**config.mk**
```make
export PLATFORM = ihp-sg13g2
export DESIGN_NAME = clock_select_controller
export DESIGN_NICKNAME = d
export VERILOG_FILES = /design/src/rtl/clock_select_controller.sv
export SDC_FILE = /design/constraint.sdc
export NUM_CORES = 1
export LEC_CHECK = 0
export BUFFER_PORTS_ARGS = -buffer_cell sg13g2_buf_2
export CORE_ASPECT_RATIO = 1.75
export CORE_MARGIN = 20
export CORE_UTILIZATION = 42
export DETAILED_ROUTE_END_ITERATION = 10
export SLEW_MARGIN = 20
export SYNTH_ARGS = -nofsm -noshare
export SYNTH_HDL_FRONTEND = slang
export SYNTH_SLANG_ARGS = --single-unit
```
**constraint.sdc**
```tcl
create_clock -name clk_i -period 3.3 [get_ports clk_i]
set_clock_uncertainty 0.2 [all_clocks]
set_input_delay 0.33 -clock clk_i [delete_from_list [all_inputs] [get_ports clk_i]]
set_output_delay 0.33 -clock clk_i [all_outputs]
set_load 0.005 [all_outputs]
```
**src/rtl/clock_select_controller.sv**
```systemverilog
`default_nettype none
// =============================================================================
// clock_select_controller : break-before-make sequencer for NUM_CLKS clock-switch slices
// Rev 1.0
// =============================================================================
module clock_select_controller #(
  parameter int NUM_CLKS       = 4,
  parameter int SYNC_STAGES    = 2,
  parameter int TIMEOUT_CYCLES = 1023,
  parameter int RESET_SEL      = 0
) (
  input  logic                clk_i,
  input  logic                rst_ni,
  input  logic                req_valid_i,
  input  logic [2:0]          req_sel_i,
  output logic                req_ready_o,
  output logic [NUM_CLKS-1:0] select_req_o,
  input  logic [NUM_CLKS-1:0] select_ack_i,
  output logic [2:0]          cur_sel_o,
  output logic                done_o,
  output logic                err_o,
  output logic                timeout_flag_o
);

  localparam int                  CNT_W        = $clog2(TIMEOUT_CYCLES + 1);
  localparam logic [CNT_W-1:0]    TIMEOUT_LAST = CNT_W'(TIMEOUT_CYCLES - 1);
  localparam logic [2:0]          RESET_IDX    = 3'(RESET_SEL);
  localparam logic [NUM_CLKS-1:0] RESET_HOT    = NUM_CLKS'(1) << RESET_SEL;

  typedef enum logic [1:0] {
    S_IDLE   = 2'd0,
    S_DROP   = 2'd1,
    S_RAISE  = 2'd2,
    S_FINISH = 2'd3
  } state_e;

  function automatic logic [NUM_CLKS-1:0] onehot(input logic [2:0] idx);
    onehot = '0;
    for (int i = 0; i < NUM_CLKS; i++) begin
      if (idx == 3'(i)) onehot[i] = 1'b1;
    end
  endfunction

  logic [NUM_CLKS-1:0] sync_q [SYNC_STAGES];
  logic [NUM_CLKS-1:0] ack_s;

  state_e              state_q, state_d;
  logic [NUM_CLKS-1:0] sel_req_q, sel_req_d;
  logic [2:0]          cur_sel_q, cur_sel_d;
  logic [2:0]          target_q, target_d;
  logic [CNT_W-1:0]    cnt_q, cnt_d;
  logic                done_q, done_d;
  logic                err_q, err_d;
  logic                tflag_q, tflag_d;

  logic                accept;
  logic                out_of_range;
  logic                wait_expired;
  logic [NUM_CLKS-1:0] target_hot;

  // Acknowledges come from the switched clock domains; resample before use.
  always_ff @(posedge clk_i or negedge rst_ni) begin
    if (!rst_ni) begin
      for (int s = 0; s < SYNC_STAGES; s++) sync_q[s] <= '0;
    end else begin
      sync_q[0] <= select_ack_i;
      for (int s = 1; s < SYNC_STAGES; s++) sync_q[s] <= sync_q[s-1];
    end
  end

  assign ack_s        = sync_q[SYNC_STAGES-1];
  assign req_ready_o  = (state_q == S_IDLE);
  assign accept       = req_valid_i && req_ready_o;
  assign out_of_range = ({1'b0, req_sel_i} >= 4'(NUM_CLKS));
  assign wait_expired = (cnt_q == TIMEOUT_LAST);
  assign target_hot   = onehot(target_q);

  always_comb begin
    state_d   = state_q;
    sel_req_d = sel_req_q;
    cur_sel_d = cur_sel_q;
    target_d  = target_q;
    cnt_d     = cnt_q;
    done_d    = 1'b0;
    err_d     = 1'b0;
    tflag_d   = tflag_q;

    case (state_q)
      S_IDLE: begin
        if (accept) begin
          if (out_of_range) begin
            err_d = 1'b1;
          end else if (req_sel_i == cur_sel_q) begin
            done_d = 1'b1;
          end else begin
            target_d  = req_sel_i;
            sel_req_d = '0;
            tflag_d   = 1'b0;
            cnt_d     = '0;
            state_d   = S_DROP;
          end
        end
      end

      // Completion is tested before the timeout so a late ack still wins.
      S_DROP: begin
        if (ack_s == '0) begin
          sel_req_d = target_hot;
          cnt_d     = '0;
          state_d   = S_RAISE;
        end else if (wait_expired) begin
          err_d   = 1'b1;
          tflag_d = 1'b1;
          state_d = S_IDLE;
        end else begin
          cnt_d = cnt_q + CNT_W'(1);
        end
      end

      S_RAISE: begin
        if (ack_s == target_hot) begin
          cur_sel_d = target_q;
          done_d    = 1'b1;
          state_d   = S_FINISH;
        end else if (wait_expired) begin
          err_d   = 1'b1;
          tflag_d = 1'b1;
          state_d = S_IDLE;
        end else begin
          cnt_d = cnt_q + CNT_W'(1);
        end
      end

      S_FINISH: begin
        state_d = S_IDLE;
      end

      default: begin
        state_d = S_IDLE;
      end
    endcase
  end

  always_ff @(posedge clk_i or negedge rst_ni) begin
    if (!rst_ni) begin
      state_q   <= S_IDLE;
      sel_req_q <= RESET_HOT;
      cur_sel_q <= RESET_IDX;
      target_q  <= RESET_IDX;
      cnt_q     <= '0;
      done_q    <= 1'b0;
      err_q     <= 1'b0;
      tflag_q   <= 1'b0;
    end else begin
      state_q   <= state_d;
      sel_req_q <= sel_req_d;
      cur_sel_q <= cur_sel_d;
      target_q  <= target_d;
      cnt_q     <= cnt_d;
      done_q    <= done_d;
      err_q     <= err_d;
      tflag_q   <= tflag_d;
    end
  end

  assign select_req_o   = sel_req_q;
  assign cur_sel_o      = cur_sel_q;
  assign done_o         = done_q;
  assign err_o          = err_q;
  assign timeout_flag_o = tflag_q;

`ifndef SYNTHESIS
  a_select_onehot0: assert property (@(posedge clk_i) disable iff (!rst_ni)
    $onehot0(select_req_o));
  a_done_err_excl: assert property (@(posedge clk_i) disable iff (!rst_ni)
    !(done_o && err_o));
  a_select_gap: assert property (@(posedge clk_i) disable iff (!rst_ni)
    ((select_req_o != '0) && ($past(select_req_o) != '0)) |-> (select_req_o == $past(select_req_o)));
`endif

endmodule
`default_nettype wire

```
# Yosys cells after proc, flatten, opt, wreduce, memory -nomap -nowiden
# Cells that the tools add are included.
# word_totals
register_bits	33
latchBits	0
ram_bits	0
rom_bits	0
input_bits	10
out_inout_bits	11
wordCells	82
memories	0
# op_classes
n_addsub	1
mul	0
div	0
order_cmp	1
n_eq_ne	15
shift	0
muxes	41
n_bitwise	2
n_reduce_logical	12
# op_table
cell	count
two-way mux 10 bit	6
one-hot mux 10 bit (3 select lines)	1
two-way mux 1 bit	19
two-way mux 4 bit	4
two-way mux 2 bit	6
adder 10 x 1 -> 10 bit (second input constant)	1
equality test 10 bit (second input constant)	1
inequality test 2 bit (second input constant)	5
AND reduction 5 bit	2
one-hot mux 2 bit (4 select lines)	1
one-hot mux 4 bit (2 select lines)	1
equality test 3 x 2 -> 1 bit (second input constant)	2
one-hot mux 1 bit (3 select lines)	2
AND reduction 6 bit	1
equality test 2 bit (second input constant)	2
equality test 4 bit	1
zero test 4 bit	1
AND reduction 4 bit	1
equality test 3 x 1 -> 1 bit (second input constant)	1
equality test 3 bit	1
>= comparator 3 bit (second input constant)	1
zero test 3 bit	1
AND reduction 3 bit	1
nonzero test 3 bit	1
other kinds (8)	9

# Longest topological paths before layout
# depth
word_depth	5
ltp_mapped	7
mapped_depth_nobuf	5

# Worst setup path before layout
# Ideal clock, no wire load.
# synth_timing
path_kind	input -> register
startpoint	input port req_sel_i[2]
endpoint	register cnt_q[5]
setup_time_ps	138
t_arrival_ps	1119
required_ps	2962
path_slack_ps	1843
stages	5
cell_sequence	xor2_1 -> or3_1 -> a21oi_1 -> o21ai_1 -> a221oi_1
# synth_via
elab_chain_len	3
word_cells_on_any_way	5
cone_classes	order compare: 1; eq/ne: 3; reduce/logical: 1
# synth_lines
element	line_no	rtl
start: declaration	15	input logic [2:0] req_sel_i,
>= comparator 3 bit or equality test 3 bit (tied branches)	74, 93	
inequality test 2 bit (no line)	--	
AND reduction 5 bit (no line) *	--	
end signal: assignment	159	cnt_q <= cnt_d;
end: declaration	51	logic [CNT_W-1:0] cnt_q, cnt_d;
# Every way passes the cells marked *; elsewhere a longest branch is shown, timed or not.
# A chain may end at the register's enable or synchronous reset.

# Worst setup path in the final report
# layout_timing
startpoint	register target_q[0]
endpoint	register cnt_q[5]
# layout_via
elab_chain_len	5
word_cells_on_any_way	11
cone_classes	eq/ne: 5; mux: 4; reduce/logical: 2
# layout_lines
element	line_no	rtl
start: declaration	50	logic [2:0] target_q, target_d;
start signal: assignment	158	target_q <= target_d;
equality test 3 x 1 -> 1 bit (tied with other cells)	40	if (idx == 3'(i)) onehot[i] = 1'b1;
two-way mux 1 bit	40	
equality test 4 bit *	121	if (ack_s == target_hot) begin
inequality test 2 bit (no line) *	--	
AND reduction 5 bit (no line) *	--	
# Marks and branches as above.

==> report_table.html <==
<table>
<tr><th>Metric</th><th>Value</th></tr>
<tr><th colspan="2">STA</th></tr>
<tr><td>Max-slew violations</td><td>0</td></tr>
<tr><td>Slew at the pin closest to its max-slew limit</td><td>0.366 ns</td></tr>
<tr><td>Hold Worst Slack</td><td>-0.00111 ns</td></tr>
<tr><td>Min cycle time layout</td><td>1.76 ns</td></tr>
<tr><td>Final-report hold violation count</td><td>1</td></tr>
<tr><td>Number of max-fanout violations in the final report</td><td>0</td></tr>
<tr><td>Aggregate negative setup slack</td><td>0 ns</td></tr>
<tr><td>Highest clock rate</td><td>568 MHz</td></tr>
<tr><td>Setup repair after global routing missed its margin</td><td>false</td></tr>
<tr><td>Max-slew headroom</td><td>85.4%</td></tr>
<tr><td>Count of endpoints failing setup in the final report</td><td>0</td></tr>
<tr><td>Part of the cycle the worst path needs</td><td>53.4%</td></tr>
<tr><th colspan="2">Detailed routing</th></tr>
<tr><td>Number of vias per cell after detailed routing</td><td>6.50</td></tr>
<tr><td>Post-detailed-route wirelength per cell</td><td>25.2 um</td></tr>
<tr><td>DRC violations left</td><td>0</td></tr>
<tr><td>Metal2 Routed Length</td><td>3350 um</td></tr>
<tr><td>Routed vias</td><td>1430</td></tr>
<tr><td>DRT antenna net count</td><td>0</td></tr>
<tr><td>Metal4 wirelength from detailed routing</td><td>220 um</td></tr>
<tr><td>Sum of Metal3 wire segment lengths after detailed routing</td><td>1970 um</td></tr>
<tr><td>Wire length reported by the detailed router</td><td>5540 um</td></tr>
<tr><td>Count of routing violations after the opening detailed-route iteration</td><td>90</td></tr>
<tr><td>Drt pass-1 iters</td><td>4</td></tr>
<tr><td>Highest Signal Layer</td><td>Metal4</td></tr>
<tr><th colspan="2">Setup path</th></tr>
<tr><td>Critical path class</td><td>flop to flop</td></tr>
<tr><td>CP Launch Type</td><td>flop</td></tr>
<tr><td>Data arrival, critical path</td><td>1.65 ns</td></tr>
<tr><td>Max FO, Critical Path</td><td>6</td></tr>
<tr><td>Worst R2R Path Depth</td><td>6</td></tr>
<tr><td>Required time worst endpoint</td><td>3.19 ns</td></tr>
<tr><td>Category of the worst setup path capture point</td><td>flop</td></tr>
<tr><th colspan="2">Cells and area</th></tr>
<tr><td>Count of inserted antenna diode cells</td><td>0</td></tr>
<tr><td>Area used by multi-input combinational logic</td><td>1300 um^2</td></tr>
<tr><td>Number of standard cells in the final layout excluding fillers</td><td>220</td></tr>
<tr><td>Filler cell count in the final layout</td><td>403</td></tr>
<tr><td>Area taken by flip-flops and latches</td><td>1620 um^2</td></tr>
<tr><td>Area growth syn-to-layout</td><td>15.9%</td></tr>
<tr><td>Final core occ</td><td>50.3%</td></tr>
<tr><td>Net count, final</td><td>225</td></tr>
<tr><td>Most used cells in the layout excluding fill and tap cells</td><td>sg13g2_dfrbpq_1 (33), sg13g2_inv_1 (20), sg13g2_buf_2 (20), sg13g2_nand2_1 (11)</td></tr>
<tr><td>Share of cells above drive strength 1</td><td>14.5%</td></tr>
<tr><td>Leading cell type in the layout, fill and taps excluded</td><td>sg13g2_dfrbpq_1</td></tr>
<tr><th colspan="2">CTS</th></tr>
<tr><td>Maximum buffer depth of the clock tree</td><td>2</td></tr>
<tr><td>Clock root buffer</td><td>sg13g2_buf_4</td></tr>
<tr><td>Clock tree from TritonCTS</td><td>done</td></tr>
<tr><td>Clock latency of the later-clocked register in the worst-skew pair</td><td>0.23 ns</td></tr>
<tr><td>Clock transition at the registers of the reported paths</td><td>0.04 ns</td></tr>
<tr><td>Number of clock sinks seen by CTS</td><td>33</td></tr>
<tr><td>Number of buffers created by CTS</td><td>9</td></tr>
<tr><td>H-Tree Depth</td><td>3</td></tr>
<tr><th colspan="2">Power and ir drop</th></tr>
<tr><td>Sw Ratio</td><td>26.9%</td></tr>
<tr><td>Switching component of the power</td><td>0.325 mW</td></tr>
<tr><td>Clock Power Share</td><td>17.0%</td></tr>
<tr><td>Leakage dissipation</td><td>235 nW</td></tr>
<tr><td>Internal power consumption</td><td>0.886 mW</td></tr>
<tr><td>Power Total</td><td>1.21 mW</td></tr>
<tr><td>Peak ir drop on the vdd network</td><td>2.34 mV</td></tr>
<tr><td>Fraction of power consumed by combinational cells</td><td>25.8%</td></tr>
<tr><td>Sequential group share of total power</td><td>57.2%</td></tr>
<tr><td>Power density over the cells</td><td>344 nW/um^2</td></tr>
<tr><th colspan="2">Placement</th></tr>
<tr><td>Number of placed instances, taps included</td><td>197</td></tr>
<tr><td>Routability congestion estimate from global placement</td><td>0.477</td></tr>
<tr><td>Buffers on Ports</td><td>20</td></tr>
<tr><td>Detailed placer's ending HPWL</td><td>4180 um</td></tr>
<tr><th colspan="2">Hold path</th></tr>
<tr><td>Type of the most critical hold path</td><td>flop to flop</td></tr>
<tr><td>WHS Path Cells</td><td>0</td></tr>
<tr><th colspan="2">Yosys</th></tr>
<tr><td>Synthesized cell area</td><td>3040 um^2</td></tr>
<tr><td>Number of different library cells in the post-synthesis netlist</td><td>30</td></tr>
<tr><td>Share of synthesized area occupied by flip-flops and latches</td><td>53.2%</td></tr>
<tr><td>Net count after synthesis</td><td>183</td></tr>
<tr><td>Average footprint of a synthesized cell</td><td>17.6 um^2</td></tr>
<tr><td>Post-synthesis instance total</td><td>173</td></tr>
<tr><td>Yosys warns</td><td>1</td></tr>
<tr><td>Number of synthesized register bits</td><td>33</td></tr>
<tr><th colspan="2">Floorplanning</th></tr>
<tr><td>Initial Utilization</td><td>43.4%</td></tr>
<tr><td>Placeable Area</td><td>7000 um^2</td></tr>
<tr><td>Die Wd</td><td>104 um</td></tr>
<tr><td>Die Footprint</td><td>15900 um^2</td></tr>
<tr><td>Overall die height</td><td>152 um</td></tr>
<tr><td>Well Taps</td><td>0</td></tr>
<tr><td>Number of placement rows</td><td>29</td></tr>
<tr><td>Top Ports</td><td>21</td></tr>
<tr><th colspan="2">Run status</th></tr>
<tr><td>Violated checks</td><td>negative hold slack</td></tr>
<tr><td>Outcome</td><td>complete, but fails checks</td></tr>
<tr><th colspan="2">GRT</th></tr>
<tr><td>Overall Global Routing Usage</td><td>5.25%</td></tr>
<tr><td>Vias in the first global route</td><td>1380</td></tr>
<tr><td>GR Overflow Total</td><td>0</td></tr>
<tr><td>Largest net degree at the start of global routing</td><td>9</td></tr>
<tr><td>Initial antenna violation count</td><td>0</td></tr>
<tr><td>First-pass GRT wire length</td><td>8730 um</td></tr>
<tr><th colspan="2">Run</th></tr>
<tr><td>Max-Cap Viols</td><td>0</td></tr>
</table>
routing by layer:
metal	vias up	GRT usage, %
Metal3	42	6.72
Metal1	735	-
Metal5	-	0
Metal2	653	15.4
Metal4	0	0
path summary, 6_finish.rpt:
| check | from | end | slack, ns |
|---|---|---|---|
| setup / recovery | target_q[0] | cnt_q[5] | 1.54 |
| hold / removal | sync_q[5] | ack_s[1] | -0.001 |
| setup reg to reg | target_q[0] | cnt_q[5] | 1.54 |
| hold reg to reg | sync_q[5] | ack_s[1] | -0.001 |
| max in group asynchronous | rst_ni | ack_s[2] | 2.00 |
| min in group asynchronous | rst_ni | cnt_q[4] | 0.14 |
registers in the layout, indices dropped and copies added, names as in the netlist:
| name | flops |
|---|---|
| cnt_q | 10 |
| ack_s | 4 |
| select_req_o | 4 |
| sync_q | 4 |
| cur_sel_o | 3 |
| target_q | 3 |
| state_q | 2 |
| done_o | 1 |
| err_o | 1 |
| timeout_flag_o | 1 |
worst max-delay path, cell delays in order, from the launching register on:
cell,delay (ns)
sg13g2_dfrbpq_1,0.22
sg13g2_buf_1,0.14
sg13g2_nor2b_1,0.13
sg13g2_a22oi_1,0.11
sg13g2_a221oi_1,0.34
sg13g2_o21ai_1,0.29
sg13g2_a221oi_1,0.18
layout make-up:
| type | count | area share [%] |
|---|---|---|
| flip-flops and latches | 33 | 45.9 |
| clock buffers | 9 | 3.71 |
| inverters | 13 | 2.01 |
| multi-input cells | 122 | 37.0 |
| clock inverters | 7 | 1.08 |
| repair buffers | 36 | 10.3 |
power groups by stage:
stage                     Clock [mW]  Sequential [mW]  Combinational [mW]
after global routing           0.230            0.700               0.343
after floorplan                    0            0.683               0.217
after detailed placement           0            0.700               0.302
final                          0.206            0.693               0.313
after CTS                      0.212            0.694               0.310
after global placement             0            0.696               0.303
cell families after synthesis:
kind of cell | after synthesis | synth area share [%]
muxes | 9 | 5.38
buffers and inverters | 18 | 3.82
AOI/OAI and AO/OA | 41 | 14.7
DFF | 33 | 53.2
xor gates and xnor gates | 3 | 1.43
and+or+nand+nor | 69 | 21.4
what timing repair did:
item	4_1_cts	5_1_grt
gates resized for setup	0	0
hold buffers	6	1
setup buffers	0	0
hold endpoints to repair	6	1
Yosys cell counts:
master,instances,area [um^2]
sg13g2_a22oi_1,9,97.6
sg13g2_a221oi_1,6,87.1
sg13g2_nand2_2,1,10.9
sg13g2_nand3_1,5,45.4
sg13g2_or4_1,1,14.5
sg13g2_xor2_1,3,43.5
sg13g2_nand4_1,4,43.5
sg13g2_and4_1,2,29.0
sg13g2_a21oi_1,9,81.6
sg13g2_buf_1,3,21.8
sg13g2_a21o_1,7,88.9
sg13g2_o21ai_1,10,90.7
sg13g2_nor2_1,10,72.6
sg13g2_buf_2,1,9.07
sg13g2_nor3_1,2,18.1
sg13g2_nand2_1,11,79.8
sg13g2_nor4_2,1,21.8
sg13g2_or2_1,1,9.07
sg13g2_and2_1,8,72.6
sg13g2_and3_1,1,12.7
sg13g2_nor4_1,5,54.4
sg13g2_or3_1,2,25.4
sg13g2_buf_4,1,14.5
sg13g2_nor2_2,1,10.9
sg13g2_nand2b_1,7,63.5
sg13g2_inv_1,13,70.8
sg13g2_dfrbpq_1,33,1620
sg13g2_nor2b_1,6,54.4
sg13g2_mux2_1,9,163
sg13g2_nand3b_1,1,12.7
per-stage QoR:
stage | area, um^2 | setup slack (ns)
after floorplan | 3040 | 1.84
after global placement | 3240 | 1.55
after detailed placement | 3240 | 1.55
after CTS | 3510 | 1.56
after global routing | 3520 | 1.40
final | 3520 | 1.54
Note: power is estimated with default switching activity, not from simulation.
